The PDK used here is ASAP7 with modified .lib files: the timing, capacitance and power values were changed, while the .lef, .gds and wire RC files are unchanged. All results below are for the modified .lib, and differ from what the original PDK gives.

<file path="src/rtl/a4988_step_driver.sv">
// A4988 back end: turns accepted step requests into timing-legal STEP/DIR pulses, tracks signed position.
// All pins registered; step_ready is held low from handshake until the pulse's low phase has elapsed.
module a4988_step_driver #(
    parameter int DIR_SETUP_CYC = 6,
    parameter int STEP_HIGH_CYC = 27,
    parameter int STEP_LOW_CYC  = 27,
    parameter int WAKE_CYC      = 27000
) (
    input  logic               clk,
    input  logic               rst,
    input  logic               wake_req,
    input  logic               step_valid,
    input  logic               step_dir,
    output logic               step_ready,
    input  logic               pos_clear,
    output logic signed [31:0] position,
    output logic               busy,
    output logic               motor_pul,
    output logic               motor_direction,
    output logic               motor_enable,
    output logic               A4988_sleep,
    output logic               A4988_reset
);

    localparam int MAX_AB  = (DIR_SETUP_CYC > STEP_HIGH_CYC) ? DIR_SETUP_CYC : STEP_HIGH_CYC;
    localparam int MAX_CD  = (STEP_LOW_CYC > WAKE_CYC) ? STEP_LOW_CYC : WAKE_CYC;
    localparam int MAX_CYC = (MAX_AB > MAX_CD) ? MAX_AB : MAX_CD;
    localparam int TW      = (MAX_CYC > 1) ? $clog2(MAX_CYC) : 1;

    typedef enum logic [2:0] {
        SLEEP,
        WAKE,
        IDLE,
        DIR_SETUP,
        STEP_HI,
        STEP_LO
    } state_t;

    state_t        state;
    logic [TW-1:0] timer;
    logic          timer_done;

    assign timer_done = (timer == '0);

    always_ff @(posedge clk or posedge rst) begin
        if (rst) begin
            state           <= SLEEP;
            timer           <= '0;
            step_ready      <= 1'b0;
            position        <= '0;
            busy            <= 1'b0;
            motor_pul       <= 1'b0;
            motor_direction <= 1'b0;
            motor_enable    <= 1'b1;
            A4988_sleep     <= 1'b0;
            A4988_reset     <= 1'b0;
        end else begin
            A4988_reset <= 1'b1;
            // Free-running decrement; each timed state reloads on entry below.
            if (!timer_done)
                timer <= timer - TW'(1);

            case (state)
                SLEEP: begin
                    if (wake_req) begin
                        state        <= WAKE;
                        A4988_sleep  <= 1'b1;
                        motor_enable <= 1'b0;
                        busy         <= 1'b1;
                        timer        <= TW'(WAKE_CYC - 1);
                    end
                end
                WAKE: begin
                    if (!wake_req) begin
                        state        <= SLEEP;
                        A4988_sleep  <= 1'b0;
                        motor_enable <= 1'b1;
                        busy         <= 1'b0;
                    end else if (timer_done) begin
                        state      <= IDLE;
                        busy       <= 1'b0;
                        step_ready <= 1'b1;
                    end
                end
                IDLE: begin
                    if (!wake_req) begin
                        state        <= SLEEP;
                        step_ready   <= 1'b0;
                        A4988_sleep  <= 1'b0;
                        motor_enable <= 1'b1;
                    end else if (step_valid && step_ready) begin
                        step_ready <= 1'b0;
                        busy       <= 1'b1;
                        if (step_dir == motor_direction) begin
                            state     <= STEP_HI;
                            motor_pul <= 1'b1;
                            timer     <= TW'(STEP_HIGH_CYC - 1);
                        end else begin
                            // motor_direction doubles as the latched direction of this step
                            state           <= DIR_SETUP;
                            motor_direction <= step_dir;
                            timer           <= TW'(DIR_SETUP_CYC - 1);
                        end
                    end else begin
                        step_ready <= 1'b1;
                    end
                end
                DIR_SETUP: begin
                    if (timer_done) begin
                        state     <= STEP_HI;
                        motor_pul <= 1'b1;
                        timer     <= TW'(STEP_HIGH_CYC - 1);
                    end
                end
                STEP_HI: begin
                    if (timer_done) begin
                        state     <= STEP_LO;
                        motor_pul <= 1'b0;
                        timer     <= TW'(STEP_LOW_CYC - 1);
                        position  <= motor_direction ? position + 32'sd1 : position - 32'sd1;
                    end
                end
                STEP_LO: begin
                    if (timer_done) begin
                        busy <= 1'b0;
                        if (wake_req) begin
                            state      <= IDLE;
                            step_ready <= 1'b1;
                        end else begin
                            state        <= SLEEP;
                            A4988_sleep  <= 1'b0;
                            motor_enable <= 1'b1;
                        end
                    end
                end
                default: state <= SLEEP;
            endcase

            if (pos_clear)
                position <= '0;
        end
    end

endmodule

</file>
<file path="config.mk">
export PLATFORM = asap7
export DESIGN_NAME = a4988_step_driver
export DESIGN_NICKNAME = d
export VERILOG_FILES = /design/src/rtl/a4988_step_driver.sv
export SDC_FILE = /design/constraint.sdc
export NUM_CORES = 1
export LEC_CHECK = 0
export BC_NLDM_LIB_FILES = /design/modified/asap7sc7p5t_AO_RVT_FF_nldm_211120.lib /design/modified/asap7sc7p5t_INVBUF_RVT_FF_nldm_220122.lib /design/modified/asap7sc7p5t_OA_RVT_FF_nldm_211120.lib /design/modified/asap7sc7p5t_SIMPLE_RVT_FF_nldm_211120.lib /design/modified/asap7sc7p5t_SEQ_RVT_FF_nldm_220123.lib
export BUFFER_PORTS_ARGS = -buffer_cell BUFx3_ASAP7_75t_R
export CAP_MARGIN = 20
export CORE_MARGIN = 1.2
export CORE_UTILIZATION = 55
export CORNER = BC
export DETAILED_ROUTE_END_ITERATION = 16
export GPL_ROUTABILITY_DRIVEN = 0
export PLACE_DENSITY = 0.76
export SYNTH_ARGS = -nofsm -noshare
export SYNTH_HDL_FRONTEND = slang
export SYNTH_SLANG_ARGS = --single-unit
export TNS_END_PERCENT = 30
</file>
<file path="constraint.sdc">
# times in ps, capacitances in fF
create_clock -name clk -period 1600 [get_ports clk]
set_clock_uncertainty 15 [all_clocks]
set_input_delay 240 -clock clk [delete_from_list [all_inputs] [get_ports clk]]
set_output_delay 240 -clock clk [all_outputs]
set_load 0.5 [all_outputs]
</file>
<file path="asap7_excerpts/config.mk">
# Excerpt of asap7/config.mk
# A value set with ?= is a default, which the design's own settings replace.
export DONT_USE_CELLS          = *x1p*_ASAP7* *xp*_ASAP7*
export DONT_USE_CELLS          += SDF* ICG*
export MIN_ROUTING_LAYER       ?= M2
export MIN_CLK_ROUTING_LAYER   ?= M4
export MAX_ROUTING_LAYER       ?= M7
</file>
<file path="asap7_excerpts/tech.lef">
# Excerpt of asap7/lef/asap7_tech_1x_201209.lef
LAYER M1
  TYPE ROUTING ;
  DIRECTION VERTICAL ;
  PITCH 0.036 ;
  WIDTH 0.018 ;
END M1
LAYER M2
  TYPE ROUTING ;
  DIRECTION HORIZONTAL ;
  WIDTH 0.018 ;
  PITCH 0.045 0.036 ;
END M2
LAYER M3
  TYPE ROUTING ;
  DIRECTION VERTICAL ;
  PITCH 0.036 ;
  WIDTH 0.018 ;
END M3
LAYER M4
  TYPE ROUTING ;
  DIRECTION HORIZONTAL ;
  PITCH 0.048 ;
  WIDTH 0.024 ;
END M4
LAYER M5
  TYPE ROUTING ;
  DIRECTION VERTICAL ;
  PITCH 0.048 ;
  WIDTH 0.024 ;
END M5
LAYER M6
  TYPE ROUTING ;
  DIRECTION HORIZONTAL ;
  PITCH 0.064 ;
  WIDTH 0.032 ;
END M6
LAYER M7
  TYPE ROUTING ;
  DIRECTION VERTICAL ;
  PITCH 0.064 ;
  WIDTH 0.032 ;
  TYPE ROUTING ;
  DIRECTION VERTICAL ;
END M7
# Excerpt of asap7/lef/asap7sc7p5t_28_R_1x_220121a.lef
SITE asap7sc7p5t
  CLASS CORE ;
  SIZE 0.054 BY 0.270 ;
END asap7sc7p5t
</file>
<file path="asap7_excerpts/setRC.tcl">
# Excerpt of asap7/setRC.tcl
# Resistance in kohm and capacitance in fF, per um of wire. Final timing uses extracted values instead.
set_layer_rc -layer M2 -resistance 4.62311E-02 -capacitance 1.84542E-01
set_layer_rc -layer M3 -resistance 3.63251E-02 -capacitance 1.53955E-01
set_layer_rc -layer M4 -resistance 2.03083E-02 -capacitance 1.89434E-01
set_layer_rc -layer M5 -resistance 1.93005E-02 -capacitance 1.71593E-01
set_layer_rc -layer M6 -resistance 1.18619E-02 -capacitance 1.76146E-01
set_layer_rc -layer M7 -resistance 1.25311E-02 -capacitance 1.47030E-01
set_wire_rc -signal -resistance 3.23151E-02 -capacitance 1.73323E-01
set_wire_rc -clock -resistance 5.13971E-02 -capacitance 1.44549E-01
</file>
<file path="asap7_excerpts/modified/cells.lib">
/* Modified .lib (not the original ASAP7 values) */
/* An excerpt, not the whole library; the values are the modified ones that the flow read. It holds,
   for a selection of cell families, the type with the most instances after synthesis (run 1). Some
   cells of the worst setup path after synthesis (run 1) are included. Some of that path's arcs have
   their delay table, with only the index points near the path's slews and loads. Where several
   tables fit an arc's edges, the slowest sets its delay; tables that set no delay on this path are
   left out. Further tables are examples, with their first few index points only. Units and nominal
   conditions, the same in each file, are given once. Other cells, attributes and tables are
   omitted. */
/* /design/modified/asap7sc7p5t_AO_RVT_FF_nldm_211120.lib (modified) */
library (asap7sc7p5t_AO_RVT_FF_nldm_211120) {
  delay_model : table_lookup;
  capacitive_load_unit (1,ff);
  leakage_power_unit : "1pW";
  time_unit : "1ps";
  voltage_unit : "1V";
  nom_voltage : 0.77;
  lu_table_template (delay_template_7x7_x1) {
    variable_1 : input_net_transition;
    variable_2 : total_output_net_capacitance;
  }
  power_lut_template (power_template_7x7_x1) {
    variable_1 : input_transition_time;
    variable_2 : total_output_net_capacitance;
  }
  cell (AO21x1_ASAP7_75t_R) {
    area : 0.08748;
    leakage_power () {
      value : 36.9068;
    }
    pin (Y) {
      direction : output;
      function : "(A1 * A2) + (B)";
      timing () {
        related_pin : "B";
        timing_sense : positive_unate;
        timing_type : combinational;
        when : "(!A1 * A2)";
        cell_rise (delay_template_7x7_x1) {
          index_1 ("10, 20");
          index_2 ("0.72, 1.44, 2.88");
          values ( \
            "20.1141, 23.6953, 30.3766", \
            "23.7206, 27.3759, 34.1239" \
          );
        }
      }
      internal_power () {
        related_pin : "B";
        when : "(!A1 * !A2)";
        rise_power (power_template_7x7_x1) {
          index_1 ("5, 10, 20");
          index_2 ("0.72, 1.44");
          values ( \
            "0.090931, 0.0952088", \
            "0.0865649, 0.0900849", \
            "0.0840084, 0.0871992" \
          );
        }
      }
    }
    pin (A1) {
      direction : input;
      capacitance : 0.632408;
    }
    pin (A2) {
      direction : input;
      capacitance : 0.646856;
    }
    pin (B) {
      direction : input;
      capacitance : 0.647152;
    }
  }
}
/* /design/modified/asap7sc7p5t_INVBUF_RVT_FF_nldm_220122.lib (modified) */
library (asap7sc7p5t_INVBUF_RVT_FF_nldm_211120) {
  lu_table_template (delay_template_7x7_x1) {
    variable_1 : input_net_transition;
    variable_2 : total_output_net_capacitance;
  }
  cell (BUFx2_ASAP7_75t_R) {
    area : 0.0729;
    leakage_power () {
      value : 64.3642;
    }
    pin (Y) {
      direction : output;
      function : "A";
      timing () {
        related_pin : "A";
        timing_sense : positive_unate;
        timing_type : combinational;
        cell_rise (delay_template_7x7_x1) {
          index_1 ("10, 20");
          index_2 ("2.88, 5.76");
          values ( \
            "19.1842, 23.9033", \
            "22.3102, 27.0174" \
          );
        }
      }
    }
    pin (A) {
      direction : input;
      capacitance : 0.582812;
    }
  }
  cell (INVx1_ASAP7_75t_R) {
    area : 0.04374;
    leakage_power () {
      value : 24.4622;
    }
    pin (Y) {
      direction : output;
      function : "!A";
      timing () {
        related_pin : "A";
        timing_sense : negative_unate;
        timing_type : combinational;
        cell_rise (delay_template_7x7_x1) {
          index_1 ("40, 80");
          index_2 ("2.88, 5.76");
          values ( \
            "39.2365, 56.0137", \
            "52.8156, 75.402" \
          );
        }
      }
    }
    pin (A) {
      direction : input;
      capacitance : 0.752088;
    }
  }
}
/* /design/modified/asap7sc7p5t_OA_RVT_FF_nldm_211120.lib (modified) */
library (asap7sc7p5t_OA_RVT_FF_nldm_211120) {
  lu_table_template (delay_template_7x7_x1) {
    variable_1 : input_net_transition;
    variable_2 : total_output_net_capacitance;
  }
  power_lut_template (power_template_7x7_x1) {
    variable_1 : input_transition_time;
    variable_2 : total_output_net_capacitance;
  }
  cell (OA211x2_ASAP7_75t_R) {
    area : 0.11664;
    pin (Y) {
      direction : output;
      function : "(A1 * B * C) + (A2 * B * C)";
      timing () {
        related_pin : "A1";
        timing_sense : positive_unate;
        timing_type : combinational;
        cell_rise (delay_template_7x7_x1) {
          index_1 ("10, 20, 40");
          index_2 ("1.44, 2.88, 5.76");
          values ( \
            "31.3758, 35.5869, 42.8153", \
            "35.5033, 39.8166, 47.0178", \
            "42.2821, 46.6554, 53.9423" \
          );
        }
      }
    }
    pin (A1) {
      direction : input;
      capacitance : 0.627753;
    }
    pin (A2) {
      direction : input;
      capacitance : 0.661686;
    }
    pin (B) {
      direction : input;
      capacitance : 0.50694;
    }
    pin (C) {
      direction : input;
      capacitance : 0.518823;
    }
  }
  cell (OAI21x1_ASAP7_75t_R) {
    area : 0.11664;
    leakage_power () {
      value : 43.9558;
    }
    pin (Y) {
      direction : output;
      function : "(!A1 * !A2) + (!B)";
      internal_power () {
        related_pin : "B";
        when : "(!A1 * A2)";
        rise_power (power_template_7x7_x1) {
          index_1 ("5, 10");
          index_2 ("0.72, 1.44, 2.88");
          values ( \
            "0.340732, 0.34732, 0.356483", \
            "0.332838, 0.336814, 0.345214" \
          );
        }
      }
    }
    pin (A1) {
      direction : input;
      capacitance : 1.43748;
    }
    pin (A2) {
      direction : input;
      capacitance : 1.25155;
    }
    pin (B) {
      direction : input;
      capacitance : 1.59951;
    }
  }
}
/* /design/modified/asap7sc7p5t_SIMPLE_RVT_FF_nldm_211120.lib (modified) */
library (asap7sc7p5t_SIMPLE_RVT_FF_nldm_250407) {
  lu_table_template (delay_template_7x7) {
    variable_1 : input_net_transition;
    variable_2 : total_output_net_capacitance;
  }
  cell (AND3x1_ASAP7_75t_R) {
    area : 0.08748;
    cell_leakage_power : 43.2031;
    leakage_power () {
      value : 43.2031;
    }
    pin (Y) {
      direction : output;
      function : "(A * B * C)";
      timing () {
        related_pin : "C";
        timing_sense : positive_unate;
        timing_type : combinational;
        cell_rise (delay_template_7x7) {
          index_1 ("10, 20, 40");
          index_2 ("0.72, 1.44, 2.88");
          values ( \
            "35.0739, 40.1965, 48.972", \
            "37.4351, 42.5749, 51.3741", \
            "40.8375, 46.1209, 55.0696" \
          );
        }
      }
    }
    pin (A) {
      direction : input;
      capacitance : 0.659855;
    }
    pin (B) {
      direction : input;
      capacitance : 0.618571;
    }
    pin (C) {
      direction : input;
      capacitance : 0.651871;
    }
  }
  cell (FAx1_ASAP7_75t_R) {
    area : 0.20412;
    cell_leakage_power : 74.1693;
    leakage_power () {
      value : 74.1693;
    }
    pin (CON) {
      direction : output;
      function : "(!A * !B) + (!A * !CI) + (!B * !CI)";
      timing () {
        related_pin : "B";
        timing_sense : negative_unate;
        timing_type : combinational;
        when : "(A * !CI)";
        cell_fall (delay_template_7x7) {
          index_1 ("40, 80");
          index_2 ("2.88, 5.76");
          values ( \
            "55.3515, 76.1784", \
            "70.4304, 96.3095" \
          );
        }
      }
    }
    pin (SN) {
      direction : output;
      function : "(A * B * !CI) + (A * !B * CI) + (!A * B * CI) + (!A * !B * !CI)";
    }
    pin (A) {
      direction : input;
      capacitance : 2.26804;
    }
    pin (B) {
      direction : input;
      capacitance : 2.4886;
    }
    pin (CI) {
      direction : input;
      capacitance : 1.83293;
    }
  }
  cell (NAND2x1_ASAP7_75t_R) {
    area : 0.08748;
    cell_leakage_power : 54.7671;
    leakage_power () {
      value : 54.7671;
    }
    pin (Y) {
      direction : output;
      function : "(!A) + (!B)";
      timing () {
        related_pin : "A";
        timing_sense : negative_unate;
        timing_type : combinational;
        cell_rise (delay_template_7x7) {
          index_1 ("5, 10");
          index_2 ("0.72, 1.44");
          values ( \
            "11.9426, 15.0261", \
            "14.4667, 17.5686" \
          );
        }
      }
    }
    pin (A) {
      direction : input;
      capacitance : 1.07898;
    }
    pin (B) {
      direction : input;
      capacitance : 1.08055;
    }
  }
  cell (NOR2x1_ASAP7_75t_R) {
    area : 0.08748;
    cell_leakage_power : 22.4777;
    leakage_power () {
      value : 22.4777;
    }
    pin (Y) {
      direction : output;
      function : "(!A * !B)";
      timing () {
        related_pin : "A";
        timing_sense : negative_unate;
        timing_type : combinational;
        cell_rise (delay_template_7x7) {
          index_1 ("5, 10");
          index_2 ("0.72, 1.44");
          values ( \
            "11.8068, 15.094", \
            "13.9276, 17.3197" \
          );
        }
      }
    }
    pin (A) {
      direction : input;
      capacitance : 1.12212;
    }
    pin (B) {
      direction : input;
      capacitance : 1.13732;
    }
  }
  cell (OR4x1_ASAP7_75t_R) {
    area : 0.10206;
    cell_leakage_power : 64.8756;
    leakage_power () {
      value : 64.8756;
    }
    pin (Y) {
      direction : output;
      function : "(A) + (B) + (C) + (D)";
    }
    pin (A) {
      direction : input;
      capacitance : 0.584668;
    }
    pin (B) {
      direction : input;
      capacitance : 0.546144;
    }
    pin (C) {
      direction : input;
      capacitance : 0.544977;
    }
    pin (D) {
      direction : input;
      capacitance : 0.561094;
    }
  }
  cell (OR5x1_ASAP7_75t_R) {
    area : 0.11664;
    pin (Y) {
      direction : output;
      function : "(A) + (B) + (C) + (D) + (E)";
      timing () {
        related_pin : "E";
        timing_sense : positive_unate;
        timing_type : combinational;
        cell_fall (delay_template_7x7) {
          index_1 ("40, 80, 160");
          index_2 ("1.44, 2.88");
          values ( \
            "60.6152, 68.5625", \
            "65.4041, 73.59", \
            "72.2131, 80.6518" \
          );
        }
      }
    }
    pin (A) {
      direction : input;
      capacitance : 0.504933;
    }
    pin (B) {
      direction : input;
      capacitance : 0.465005;
    }
    pin (C) {
      direction : input;
      capacitance : 0.463222;
    }
    pin (D) {
      direction : input;
      capacitance : 0.463583;
    }
    pin (E) {
      direction : input;
      capacitance : 0.499868;
    }
  }
  cell (TIEHIx1_ASAP7_75t_R) {
    area : 0.04374;
    cell_leakage_power : 0.579447;
    leakage_power () {
      value : 0.579447;
    }
    pin (H) {
      direction : output;
      function : "1";
    }
  }
  cell (XNOR2x2_ASAP7_75t_R) {
    area : 0.16038;
    cell_leakage_power : 77.1825;
    leakage_power () {
      value : 77.1825;
    }
    pin (Y) {
      direction : output;
      function : "(A * B) + (!A * !B)";
      timing () {
        related_pin : "B";
        timing_sense : non_unate;
        timing_type : combinational;
        cell_rise (delay_template_7x7) {
          index_1 ("20, 40");
          index_2 ("1.44, 2.88");
          values ( \
            "46.3264, 50.6293", \
            "53.1696, 57.4769" \
          );
        }
      }
    }
    pin (A) {
      direction : input;
      capacitance : 0.909082;
    }
    pin (B) {
      direction : input;
      capacitance : 0.852046;
    }
  }
}
/* /design/modified/asap7sc7p5t_SEQ_RVT_FF_nldm_220123.lib (modified) */
library (asap7sc7p5t_SEQ_RVT_FF_nldm_220123) {
  lu_table_template (delay_template_7x7) {
    variable_1 : input_net_transition;
    variable_2 : total_output_net_capacitance;
  }
  power_lut_template (passive_power_template_7x1) {
    variable_1 : input_transition_time;
  }
  cell (DFFASRHQNx1_ASAP7_75t_R) {
    area : 0.37908;
    leakage_power () {
      value : 144.91;
    }
    pin (QN) {
      direction : output;
      function : "IQN";
      timing () {
        related_pin : "CLK";
        timing_sense : non_unate;
        timing_type : rising_edge;
        cell_fall (delay_template_7x7) {
          index_1 ("5, 10, 20");
          index_2 ("1.44, 2.88, 5.76");
          values ( \
            "66.7272, 77.1484, 93.0433", \
            "69.2635, 79.6859, 95.5761", \
            "73.8769, 84.3135, 100.204" \
          );
        }
      }
    }
    pin (CLK) {
      direction : input;
      capacitance : 0.417616;
      internal_power () {
        when : "(!D * !RESETN * !SETN * !QN)";
        rise_power (passive_power_template_7x1) {
          index_1 ("5, 10");
          values ( \
            "0.42147, 0.415372" \
          );
        }
      }
    }
    pin (D) {
      direction : input;
      capacitance : 0.517446;
    }
    pin (RESETN) {
      direction : input;
      capacitance : 0.666414;
    }
    pin (SETN) {
      direction : input;
      capacitance : 0.966502;
    }
    ff (IQN,IQNN) {
      clear : "!SETN";
      clocked_on : "CLK";
      next_state : "!D";
      preset : "!RESETN";
    }
  }
}
</file>
# results with the modified .lib
# Word level (Yosys, flattened, before mapping)

Cells that the tools add are included.
W data, S select, Z words.

Output and inout bits: 39
Register bits after elaboration: 57
Word-level logic and storage cells: 96
Input bits: 6

Muxes and demuxes: 46
Reduce and logical (&&, ||, !) cells: 18
Add/subtract/negate cells: 3
Equality and inequality tests: 18
Bitwise operators: 1

Operator list:

| cell                    | number |
|---|---|
| $mux W32                | 4 |
| $mux W15                | 5 |
| $pmux W15 S3            | 1 |
| $add A32 B2 Y32 const B | 1 |
| $sub A32 B2 Y32 const B | 1 |
| $mux W3                 | 9 |
| $ne A2 B2 Y1 const B    | 10 |
| $mux W1                 | 19 |
| $pmux W3 S6             | 1 |
| $logic_not A15 Y1       | 1 |
| $sub A15 B1 Y15 const B | 1 |
| $pmux W1 S3             | 4 |
| $reduce_and A6 Y1       | 2 |
| $reduce_bool A3 Y1      | 3 |
| $reduce_and A4 Y1       | 2 |
| $eq A3 B2 Y1 const B    | 2 |
| $eq A3 B3 Y1 const B    | 2 |
| $ne A3 B3 Y1 const B    | 2 |
| $mux W5                 | 1 |
| $reduce_and A5 Y1       | 1 |
| $pmux W1 S4             | 1 |
| $reduce_bool A2 Y1      | 2 |
| $reduce_bool A4 Y1      | 1 |
| $reduce_or A2 Y1        | 2 |
| other kinds (8)         | 8 |

# Depth between registers and ports, before layout

Gate-level depths: netlist (run 1).

Depth in word-level cells: 5
Gate-level depth with buffers: 11
Gate-level depth less buffers: 9

# Worst setup path after synthesis (run 1)

OpenSTA, ideal clock, no wires.

Path kind: reg-to-reg
Start point: register position[1]
End point: register position[16]
Setup time: 25.0 ps
Setup slack: 1042.6 ps
Data required time: 1560.0 ps
Period minus slack after synthesis: 557.4 ps
Buffers on the path: 1
Stages on the path, launching flop included: 11
Arrival time: 517.4 ps
Cell sequence: DFFASRHQNx1 -> INVx1 -> FAx1 -> OR5x1 -> AOI21x1 -> OA211x2 -> BUFx2 -> AO211x2 -> XNOR2x2 -> AND3x1 -> AO21x1

Word-level cells in the longest chain between the ends: 5
Elaborated cells between the ends (all ways): 6
Those cells by class: add/sub (2); mux (4)

Ends and longest elaborated chain:

| element                                                   | line | text |
|---|---|---|
| from (decl)                                               | 16   | `output logic signed [31:0] position,` |
| from (signal assigned)                                    | 120  | `position <= motor_direction ? position + 32'sd1 : position - 32'sd1;` |
| $sub A32 B2 Y32 / $add A32 B2 Y32 (equally long branches) | 120  |  |
| $mux W32 (*)                                              | 120  |  |
| $mux W32 (*)                                              | 116  | `if (timer_done) begin` |
| $mux W32 (*)                                              | 63   | `case (state)` |
| $mux W32 (*)                                              | 139  | `if (pos_clear)` |

Every way passes the cells marked *; elsewhere a longest branch is shown, timed or not. The select of a mux whose other input is x is not followed.
A chain may end at the register's enable or synchronous reset.

# Worst setup path after layout (run 1)

Start point: register motor_direction
End point: register position[16]

Word-level cells in the longest chain between the ends: 4

Ends and longest elaborated chain:

| element                | line | text |
|---|---|---|
| from (decl)            | 19   | `output logic motor_direction,` |
| from (signal assigned) | 101  | `motor_direction <= step_dir;` |
| $mux W32               | 120  |  |
| $mux W32               | 116  |  |
| $mux W32               | 63   |  |
| $mux W32               | 139  |  |

No other way between the ends. The select of a mux whose other input is x is not followed.

# Cells and area after synthesis (run 1), for the excerpt's cell types

Cells by type:

| library cell     | number | area of all instances (um^2) |
|---|---|---|
| DFFASRHQNx1      | 57     | 21.608 |
| AO21x1           | 56     | 4.899 |
| INVx1            | 55     | 2.406 |
| BUFx2            | 44     | 3.208 |
| AND3x1           | 40     | 3.499 |
| NOR2x1           | 38     | 3.324 |
| OAI21x1          | 33     | 3.849 |
| NAND2x1          | 27     | 2.362 |
| XNOR2x2          | 21     | 3.368 |
| OA211x2          | 17     | 1.983 |
| OR4x1            | 12     | 1.225 |
| OR5x1            | 6      | 0.700 |
| FAx1             | 1      | 0.204 |
| TIEHIx1          | 1      | 0.044 |
| other types (30) | 234    | 27.440 |
| total            | 642    | 80.117 |

# Cell delays on the worst setup path before layout (run 1)

OpenSTA, ideal clock, no wires.

Path kind: reg-to-reg
Clock arrival at the launching flip-flop: 0.0 ps

Arcs:

| library cell | arc       | edges        | input transition (ps) | fanout | load (fF) | cell delay (ps) |
|---|---|---|---|---|---|---|
| DFFASRHQNx1  | CLK -> QN | rise -> fall | 0.0                   | 7      | 5.00      | 86.3 |
| INVx1        | A -> Y    | fall -> rise | 60.8                  | 2      | 2.98      | 47.0 |
| FAx1         | B -> CON  | rise -> fall | 58.2                  | 6      | 3.60      | 68.0 |
| OR5x1        | E -> Y    | fall -> fall | 89.4                  | 2      | 2.40      | 71.7 |
| AOI21x1      | A1 -> Y   | fall -> rise | 32.4                  | 2      | 1.33      | 22.4 |
| OA211x2      | A1 -> Y   | rise -> rise | 37.0                  | 1      | 0.58      | 38.7 |
| BUFx2        | A -> Y    | rise -> rise | 12.3                  | 5      | 5.21      | 23.7 |
| AO211x2      | A2 -> Y   | rise -> rise | 21.2                  | 4      | 4.57      | 48.8 |
| XNOR2x2      | B -> Y    | rise -> rise | 32.2                  | 2      | 1.90      | 51.9 |
| AND3x1       | C -> Y    | rise -> rise | 20.4                  | 1      | 0.64      | 36.9 |
| AO21x1       | B -> Y    | rise -> rise | 18.2                  | 1      | 0.52      | 22.1 |

Arrival time: 517.4 ps
Data required time: 1560.0 ps
Setup slack: 1042.6 ps

# results with the modified .lib
==> results of run 1 <==
## state kept, by name (all words and copies together) (netlist names)
register,cells
timer,15
A4988_reset,1
motor_enable,1
state,3
motor_direction,1
step_ready,1
busy,1
motor_pul,1
position,32
A4988_sleep,1
## through the flow
stage,hold slack [ps],total power (W),utilization,instance area [um^2]
global placement,54.3,0.0000487,0.591,84.2
finish,56.8,0.0000950,0.603,85.9
CTS,56.8,0.0000954,0.603,85.9
floorplan,51.7,0.0000480,-,82.6
global route,59.0,0.0000976,0.603,85.9
detailed placement,56.2,0.0000488,0.591,84.2
## worst paths after layout
| kind | from | endpoint | slack [ps] |
|---|---|---|---|
| worst max-delay path | motor_direction | position[16] | 933 |
| max in group asynchronous | rst | motor_enable | 1310 |
| worst max register to register | motor_direction | position[16] | 933 |
| worst min-delay path | A4988_sleep | A4988_sleep | 57 |
| min in group asynchronous | rst | A4988_reset | 187 |
| worst min register to register | A4988_sleep | A4988_sleep | 57 |
## worst reg2reg max path, stage by stage (launching register included)
cell and delay [ps]:
DFFASRHQNx1 71, BUFx6f 35, FAx1 202, AND2x2 70
OAI22x1 19, OA211x2 67, AO211x2 50, XNOR2x2 54
AND3x1 39, AO21x1 24
## report_power, final
part	switching, W	internal [W]
Clock	0.0000194	0.0000280
Combinational	0.00000364	0.00000128
Sequential	0.0000000152	0.0000426
## cells in the final DEF (no fill, tap or decap), drive strengths merged, types with 2 or more instances in the layout
master / Yosys / final
AND3: 40 / 40
NAND3: 10 / 10
INV: 56 / 60
AO211: 2 / 2
OA211: 17 / 17
NOR2: 39 / 39
OAI21: 33 / 33
OA21: 18 / 18
OR5: 6 / 6
OR4: 12 / 12
AND5: 9 / 9
AO31: 3 / 3
AOI211: 8 / 8
AO32: 15 / 15
XNOR2: 21 / 21
NOR3: 7 / 7
OAI22: 5 / 5
OR3: 15 / 15
XOR2: 2 / 2
AOI21: 21 / 21
NAND2: 27 / 27
AND2: 39 / 39
OA22: 4 / 4
AND4: 38 / 38
AO21: 56 / 56
OR2: 12 / 12
BUF: 59 / 58
TIEHI: 1 / 58
AO22: 4 / 4
DFFASRHQN: 57 / 57
OA31: 2 / 2
AOI22: 2 / 2
## cells in the mapped netlist (2+ instances only)
master / count / area [um^2]
OR4x1: 12 / 1.22
OA211x2: 17 / 1.98
XOR2x2: 2 / 0.321
BUFx4f: 2 / 0.233
AO211x2: 2 / 0.467
AND4x1: 34 / 3.47
OR2x2: 12 / 1.05
OAI22x1: 5 / 0.729
XNOR2x2: 21 / 3.37
NAND3x1: 10 / 1.60
OR3x1: 11 / 0.962
AOI22x1: 2 / 0.292
OA21x2: 18 / 1.84
BUFx3: 4 / 0.350
AO31x2: 3 / 0.700
INVx1: 55 / 2.41
AO22x1: 4 / 0.525
OAI21x1: 33 / 3.85
OA31x2: 2 / 0.437
OR3x2: 3 / 0.306
AND5x1: 9 / 1.05
AND4x2: 4 / 0.467
NOR3x1: 7 / 1.12
AND3x1: 40 / 3.50
AO21x1: 56 / 4.90
AOI211x1: 8 / 1.40
AND2x2: 38 / 3.32
BUFx6f: 8 / 1.17
BUFx2: 44 / 3.21
NOR2x1: 38 / 3.32
NAND2x1: 27 / 2.36
OR5x1: 6 / 0.700
OA22x2: 4 / 0.583
DFFASRHQNx1: 57 / 21.6
AO32x1: 15 / 1.75
AOI21x1: 21 / 2.45
## layer usage
| layer | part of all wire | up-vias | wire, um | global-route usage |
|---|---|---|---|---|
| M7 | 0 | - | 0 | 0 |
| M6 | 0 | 0 | 0 | 0 |
| M5 | 0.019 | 0 | 33 | 0.0228 |
| M4 | 0.094 | 39 | 160 | 0.0209 |
| M3 | 0.53 | 415 | 901 | 0.214 |
| M2 | 0.36 | 3400 | 610 | 0.228 |
| M1 | - | 2350 | - | - |
## cells by family (layout without fill, tap and decap cells)
family / Yosys count / count (layout) / synth area share
other: 1 / 58 / 0.000546
buffers and inverters: 115 / 118 / 0.0946
xor gates and xnor gates: 23 / 23 / 0.0460
AOI/OAI and AO/OA: 191 / 191 / 0.276
adders and majority gates: 1 / 1 / 0.00255
and+or+nand+nor: 254 / 254 / 0.311
DFF: 57 / 57 / 0.270
## layout make-up
class                   instances  share of cell area
clock buffers                  12              0.0170
multi-input cells             469               0.592
clock inverters                 4             0.00255
tie cells                      58              0.0295
inverters                      56              0.0295
repair buffers                 46              0.0475
flip-flops and latches         57               0.252
well taps                      88              0.0299
==> impl_metrics.tcl, run 1 <==
set metrics [dict create \
    cts.reportedPaths.clkPinSlew_ps 16 \
    clock-root-buffer "BUFx4" \
    layout-area-overhead-vs-synth_pct 7.21 \
    cp_num_buf_inv 1 \
    outcome "complete, no violations" \
    timing.slew.headroom 0.229 \
    critPathMaxFanout 89 \
    postCtsHoldBufs 0 \
    critical_path.cell_chain "BUFx6f -> FAx1 -> AND2x2 -> OAI22x1 -> OA211x2 -> AO211x2 -> XNOR2x2 -> AND3x1 -> AO21x1" \
    drc 0 \
    max-cap-violations 0 \
    gr-total-overflow 0 \
    port-buffer-count 44 \
    grt_start_max_net_pins 90 \
    kind_of_critical_path "register to register" \
    synth_cell_types 44 \
    num_vias 6204 \
    min_path_type "register to register" \
    yosys_most_used_dff "DFFASRHQNx1" \
    worst_slew_pin_slew_ps 247 \
    power.ir.vdd_worst_uv 579 \
    timing_hold_violations_final 0 \
    grt_pass1_wl_mm 2.78 \
    ff_latch_area_um2 21.6 \
    worst_skew_pair_latency_ps 54 \
    fraction_of_layout_cells_with_a_size_suffix_above_1 0.272 \
    power_density_nw_per_um2 1110 \
    post_layout_nonfiller_instances 790 \
    global_route.usage.total 0.101 \
    hold_path_depth 1 \
    totalNegativeSetupSlack_ps 0 \
    clock_tree_from_tritoncts "done" \
    postSynthAreaPerCell_um2 0.125 \
    netlist_instances 642 \
    critical_path_arrival_ps 684 \
    unrepaired_setup_endpoints_after_global_routing "no" \
    n_antenna_cell 0 \
    detailedPlacementHpwl_mm 1.23 \
    drt_antenna_net_count 0 \
    required_worst_endpoint_ps 1617 \
    worst_r2r_path_depth 9 \
    async_flop_share 1.00 \
    timing.critical_path.max_delay_family "compound AO/OA/AOI/OAI gates" \
    finalSetupViolations 0 \
    dieWidth_um 14.5 \
    post-route-worst-setup-slack_ps 933 \
    critPathCaptureType "register" \
    floorplan.die_area_um2 209 \
    critPathMaxStageDelay_ps 141 \
    cts_setup_buffers 0 \
    drt_pass1_iterations 4 \
    number_of_h_tree_branching_levels 3 \
    postCtsResizedCells 0 \
    number_of_warnings_printed_during_yosys_synthesis 1 \
    route.detailed.vias_per_inst 7.85 \
    slew_violations 0 \
    avg_wl_per_cell_um 2.16 \
    die_h_um 14.5 \
    initial_core_util 0.563 \
    pre_cts_slack_ps 924 \
    floorplan.io_pins 45 \
    post_synth_instance_area_um2 80.1 \
    rows 44 \
    fill_cells 790 \
    route.final.wire_length_mm 1.71 \
    cts_made_buffers 9 \
    achievable_clock_frequency_ghz 1.50 \
    timing.critical_path.slowest_stage_cell "FAx1" \
    period_share 0.417 \
    placed_cells 774 \
    synth.yosys.seq_area_share 0.270 \
    final_period_minus_worst_setup_slack_ps 667 \
    drt_iter0_drc 223 \
    number_of_buffers_between_clock_root_and_the_deepest_sink 2 \
    multiInputGateArea_um2 50.9 \
    postSynthRegisterBits 57 \
    first_global_vias 5672 \
    leak_nw 35.4 \
    worst-path-stages 9 \
    floorplan.core_area_um2 142 \
    finish.net_count 704 \
    start_kind "register" \
    clock_sinks 57 \
]
(Power assumes the default switching activity.)
==> inputs of run 2 (changes only) <==
- ABC_AREA: default -> 1
- PLACE_DENSITY: 0.76 -> 0.78
- clock period: 1600 -> 540 ps (I/O delays scaled with it)
# results with the modified .lib
==> run 2 against run 1 <==
Net effect:
- die area rose by 3.6%
- via count fell by 3.2%
- non-clock buffer count rose by 4
- synthesized cell count rose by 6.1%
- total power rose to 12 times the previous value
- worst setup slack got worse by 890 ps
- fmax rose by 34%
- clock-buffer cell count fell by 1
- first-iteration DRC count fell by 48%
- sequential power rose to 4.7 times the previous value
- critical path type unchanged
- critical endpoint is now position[30]
- largest power group is now combinational logic
==> impl_metrics.tcl, run 2 <==
set metrics [dict create \
    kind_of_critical_path "register to register" \
    fraction_of_layout_cells_with_a_size_suffix_above_1 0.283 \
    leak_nw 36.2 \
    fin_total_pwr_w 0.00114 \
    route.final.wire_length_mm 1.70 \
    slew_violations 0 \
    postLayoutCoreUtil 0.625 \
    drt_antenna_net_count 0 \
    yosys_most_used_dff "DFFASRHQNx1" \
    cts.reportedPaths.clkPinSlew_ps 17 \
    power_switching_w 0.000573 \
    port-buffer-count 44 \
    postCtsHoldBufs 0 \
    netlist_top_cells_count "NAND2x1 (99), INVx1 (98), OAI21x1 (65)" \
    r2r_start "motor_direction" \
    cts_made_buffers 9 \
    outcome "complete, no violations" \
    pre_cts_slack_ps 51.0 \
    p_int_w 0.000571 \
    clock_sinks 57 \
    power.share.switching 0.500 \
    floorplan.core_area_um2 149 \
    post_synth_instance_area_um2 83.6 \
    share_comb_of_total_power 0.702 \
    dieWidth_um 14.7 \
    grt_start_max_net_pins 43 \
    gr-total-overflow 0 \
    clock_tree_from_tritoncts "done" \
    wl_m4_um 174 \
    postSynthRegisterBits 57 \
    p_seq_frac 0.174 \
    yosysMostFrequentCell "NAND2x1" \
    critPathCaptureType "register" \
    part_of_the_total_power_dissipated_in_the_clock_network 0.125 \
    avg_wl_per_cell_um 1.94 \
    postCtsResizedCells 0 \
    min_delay_worst_endpoint "timer[14]" \
    layout_commonest_cell "NAND2x1" \
    power_density_nw_per_um2 12300 \
    required_worst_endpoint_ps 558 \
    route.detailed.vias_per_inst 6.83 \
    floorplan.die_area_um2 217 \
    crit_top_cell "OAI21x1" \
    worst_r2r_path_depth 9 \
    synth.yosys.seq_area_share 0.258 \
    initial_core_util 0.561 \
    layout-area-overhead-vs-synth_pct 11.3 \
    worst_slew_pin_slew_ps 211 \
    postSynthAreaPerCell_um2 0.123 \
    floorplan.io_pins 45 \
    detailedPlacementHpwl_mm 1.37 \
    rows 45 \
    min_path_type "input pin to register" \
    reg.largest.list "position: 32 flops, timer: 15 flops, state: 3 flops" \
    clock-root-buffer "BUFx4" \
    timing.slew.headroom 0.339 \
    cts_setup_buffers 0 \
    number_of_h_tree_branching_levels 3 \
    unrepaired_setup_endpoints_after_global_routing "no" \
    rr_endpoint "position[30]" \
    final_period_minus_worst_setup_slack_ps 499 \
    worst_skew_pair_latency_ps 54 \
    first_global_vias 5618 \
    number_of_buffers_between_clock_root_and_the_deepest_sink 2 \
    timing_hold_violations_final 0 \
    achievable_clock_frequency_ghz 2.00 \
    n_antenna_cell 0 \
    worst_setup_slack_for_register_to_register_paths_ps 41 \
    wl_m3_um 837 \
    finalSetupViolations 0 \
    critical_path_arrival_ps 517 \
    global_route.usage.total 0.0996 \
    period_share 0.924 \
    finish.net_count 791 \
    drt_iter0_drc 117 \
    start_kind "register" \
    largest-register "position" \
    hold_path_depth 2 \
    cp_num_buf_inv 1 \
    grt_pass1_wl_mm 2.75 \
    synth.area.top_cells "DFFASRHQNx1 (26%), NAND2x1 (10%), OAI21x1 (9.1%)" \
    die_h_um 14.7 \
    critPathMaxFanout 42 \
    drt_pass1_iterations 3 \
    timing.critical_path.slowest_stage_cell "XOR2x2" \
    highest_count_cells_in_the_layout_ignoring_fill_and_taps "NAND2x1 (99), INVx1 (98), OAI21x1 (65), TIEHIx1 (58), DFFASRHQNx1 (57)" \
    yosys.area.top_type_share 0.258 \
    num_vias 6004 \
    power.ir.vdd_worst_uv 3690 \
    totalNegativeSetupSlack_ps 0 \
    max-cap-violations 0 \
    largest_area_contributor_in_the_netlist "DFFASRHQNx1" \
    timing.critical_path.max_delay_family "simple AND/OR/NAND/NOR gates" \
    netlist_instances 681 \
    async_flop_share 1.00 \
    m2_length_um 654 \
    post-route-worst-setup-slack_ps 41.1 \
    drc 0 \
    synth_cell_types 38 \
    worstSetupStartpoint "motor_direction" \
    largest_register_ffs 32 \
    min_from "wake_req" \
    critical_path.cell_chain "BUFx6f -> XOR2x2 -> NOR2x2 -> NAND2x2 -> NOR3x1 -> AOI21x1 -> OAI21x1 -> AND2x2 -> OAI21x1" \
    critPathMaxStageDelay_ps 89 \
    number_of_warnings_printed_during_yosys_synthesis 1 \
]
[run 2: changes by cell type after synthesis, moves of 17 or more]
cell and delta:
INVx1 +43, AOI21x1 +20, BUFx2 -37, AND4x1 -34
XOR2x2 +29, AND3x1 -33, OAI21x1 +32, AND2x2 -20
NOR2x1 +17, NAND2x1 +72
[run 2: power by group through the flow]
| stage | combinational (W) | clock (W) | sequential [W] |
|---|---|---|---|
| 2_1_floorplan | 0.000752 | 0 | 0.000201 |
| 3_3_place_gp | 0.000790 | 0 | 0.000202 |
| 3_5_place_dp | 0.000797 | 0 | 0.000203 |
| 4_1_cts | 0.000800 | 0.000144 | 0.000199 |
| 5_1_grt | 0.000834 | 0.000149 | 0.000200 |
| 6_report | 0.000803 | 0.000143 | 0.000199 |
[run 2: cells by family after synthesis]
logic type,after synthesis,share of synthesized area
AO/OA/AOI/OAI,203,0.267
buffers and inverters,126,0.0828
AND/OR/NAND/NOR,237,0.280
flip-flops,57,0.258
XOR/XNOR,56,0.108
other,1,0.000523
adder cells (fa/ha/maj),1,0.00244
[run 2: area by class of cell]
| cell class | instances | area [um^2] |
|---|---|---|
| clock buffer | 11 | 1.39 |
| clock inverter | 5 | 0.321 |
| fill | 814 | 55.8 |
| inverter | 111 | 5.09 |
| multi-input combinational | 497 | 55.0 |
| sequential | 57 | 21.6 |
| tap | 90 | 2.62 |
| tie | 58 | 2.54 |
| timing repair buffer | 50 | 4.49 |
[run 2: layer usage]
metal / GRT usage / vias to the layer above / share of wire
M7: 0 / - / 0
M6: 0 / 0 / 0
M5: 0.0254 / 0 / 0.022
M4: 0.0229 / 35 / 0.10
M3: 0.201 / 359 / 0.49
M2: 0.235 / 3294 / 0.38
M1: - / 2316 / -
[run 2: per-stage QoR]
| step | cell area (um^2) | instances | hold slack (ps) |
|---|---|---|---|
| 5_1_grt | 93.1 | 879 | 31.5 |
| 3_3_place_gp | 91.4 | 863 | 61.9 |
| 3_5_place_dp | 91.4 | 863 | 60.0 |
| 4_1_cts | 93.1 | 879 | 31.4 |
| 2_1_floorplan | 86.1 | 738 | 57.2 |
| 6_report | 93.1 | 879 | 34.1 |
[run 2: how the worst max path moves through the flow]
stage	endpoint	slack [ps]	cells past startpoint
global route	position[22]	24	9
CTS	position[30]	47	9
floorplan	position[22]	95	9
detailed placement	position[30]	51	9
global placement	position[30]	56	9
finish	position[30]	41	9
==> inputs of run 3 (changes only) <==
- CELL_PAD_IN_SITES_DETAIL_PLACEMENT: default -> 1
- CELL_PAD_IN_SITES_GLOBAL_PLACEMENT: default -> 2
- CORE_MARGIN: 1.2 -> 2
- CORE_UTILIZATION: 55 -> 37
- PLACE_DENSITY: 0.78 -> default
- PLACE_DENSITY_LB_ADDON: default -> 0.1
# results with the modified .lib
==> run 3 against run 2 <==
Net effect:
- hold slack better by 1.9 ps
- cell area up 0.75%
- total power is essentially flat
- clock power fell by 7%
- largest power group unchanged
- worst setup slack improved by 15 ps
- non-clock buffer count up 4
- largest cell class unchanged
- highest routed layer unchanged
==> impl_metrics.tcl, run 3 (synthesized netlist as in run 2, its figures left out) <==
set metrics [dict create \
    postCtsHoldBufs 0 \
    floorplan.die_area_um2 362 \
    n_antenna_cell 0 \
    route.detailed.vias_per_inst 6.62 \
    postLayoutCoreUtil 0.422 \
    fraction_of_layout_cells_with_a_size_suffix_above_1 0.286 \
    unrepaired_setup_endpoints_after_global_routing "no" \
    critical_path.cell_chain "INVx1 -> FAx1 -> NOR2x1 -> NAND3x1 -> NAND2x2 -> AOI21x1 -> OAI21x1 -> AND2x2 -> OAI21x1" \
    clock_tree_from_tritoncts "done" \
    worst_skew_pair_latency_ps 54 \
    rows 55 \
    final_std_cell_area_no_fill_um2 93.8 \
    port-buffer-count 44 \
    wl_m4_um 101 \
    highest_count_cells_in_the_layout_ignoring_fill_and_taps "NAND2x1 (99), INVx1 (98), OAI21x1 (65), TIEHIx1 (58), DFFASRHQNx1 (57)" \
    timing.critical_path.slowest_stage_cell "DFFASRHQNx1" \
    cp_num_buf_inv 1 \
    power_density_nw_per_um2 12200 \
    floorplan.core_area_um2 222 \
    area_post_placement_um2 92.3 \
    first_global_vias 5826 \
    largest-register "position" \
    initial_core_util 0.376 \
    number_of_buffers_between_clock_root_and_the_deepest_sink 2 \
    ff_latch_area_um2 21.6 \
    outcome "complete, no violations" \
    grt_start_max_net_pins 43 \
    critPathMaxStageDelay_ps 90 \
    max-cap-violations 0 \
    achievable_clock_frequency_ghz 2.07 \
    start_kind "register" \
    multiInputGateArea_um2 55.0 \
    global_route.usage.total 0.0696 \
    dieWidth_um 19.0 \
    required_worst_endpoint_ps 556 \
    totalNegativeSetupSlack_ps 0 \
    largest_register_ffs 32 \
    timing_hold_violations_final 0 \
    critPathCaptureType "register" \
    avg_wl_per_cell_um 2.26 \
    wl_m3_um 978 \
    finish.net_count 795 \
    final_period_minus_worst_setup_slack_ps 484 \
    postCtsResizedCells 0 \
    slew_violations 0 \
    route.final.wire_length_mm 2.04 \
    post-route-worst-setup-slack_ps 55.8 \
    drt_antenna_net_count 0 \
    drt_pass1_iterations 4 \
    number_of_h_tree_branching_levels 3 \
    worst_slew_pin_slew_ps 180 \
    timing.slew.headroom 0.437 \
    kind_of_critical_path "register to register" \
    drc 0 \
    cts.reportedPaths.clkPinSlew_ps 17 \
    grt_pass1_wl_mm 3.22 \
    layout-area-overhead-vs-synth_pct 12.2 \
    power.ir.vdd_worst_uv 2980 \
    finalSetupViolations 0 \
    crit_top_cell "OAI21x1" \
    clock_sinks 57 \
    min_path_type "input pin to register" \
    cts_setup_buffers 0 \
    floorplan.io_pins 45 \
    critPathMaxFanout 5 \
    reg.largest.list "position: 32 flops, timer: 15 flops, state: 3 flops" \
    dr.max_layer_used "M5" \
    m2_length_um 913 \
    clock-root-buffer "BUFx4" \
    die_h_um 19.0 \
    leak_nw 36.3 \
    layout_commonest_cell "NAND2x1" \
    num_vias 5982 \
    critical_path_arrival_ps 500 \
    period_share 0.897 \
    pre_cts_slack_ps 58.8 \
    timing.critical_path.max_delay_family "simple AND/OR/NAND/NOR gates" \
    gr-total-overflow 0 \
    cts_made_buffers 9 \
    detailedPlacementHpwl_mm 1.66 \
    fill_cells 1495 \
    final.hold.worst_slack_ps 36.0 \
    drt_iter0_drc 111 \
]
==> run 3: worst paths after layout <==
check / cells after the start / slack, ps / end / from
max: 9 / 56 / position[22] / position[0]
min: 2 / 36 / timer[14] / wake_req
max reg2reg: 9 / 56 / position[22] / position[0]
min reg2reg: 1 / 61 / position[13] / position[13]
max in group asynchronous: 3 / 368 / position[19] / rst
min in group asynchronous: 2 / 39 / A4988_reset / rst
==> run 3: layout make-up <==
type                       count  share of cell area
sequential                    57               0.230
tie                           58              0.0270
multi-input combinational    497               0.587
timing repair buffer          54              0.0510
inverter                     111              0.0543
tap                          110              0.0342
clock buffer                  14              0.0152
clock inverter                 2             0.00109
==> run 3: stage by stage <==
stage / total power, W / instances
final: 0.00114 / 903
after global routing: 0.00119 / 903
after CTS: 0.00115 / 903
after detailed placement: 0.00102 / 887
after global placement: 0.00101 / 887
after floorplan: 0.000953 / 738
==> run 3: where the power goes <==
group	internal, W	switching [W]	total (W)
logic	0.000313	0.000499	0.000812
registers	0.000179	0.0000195	0.000199
clock network	0.0000746	0.0000585	0.000133
==> run 3: per-layer routing <==
| layer | track usage | vias up |
|---|---|---|
| M1 | - | 2324 |
| M2 | 0.167 | 3476 |
| M3 | 0.137 | 145 |
| M4 | 0.0167 | 37 |
| M5 | 0.0171 | 0 |
| M6 | 0 | 0 |
| M7 | 0 | - |
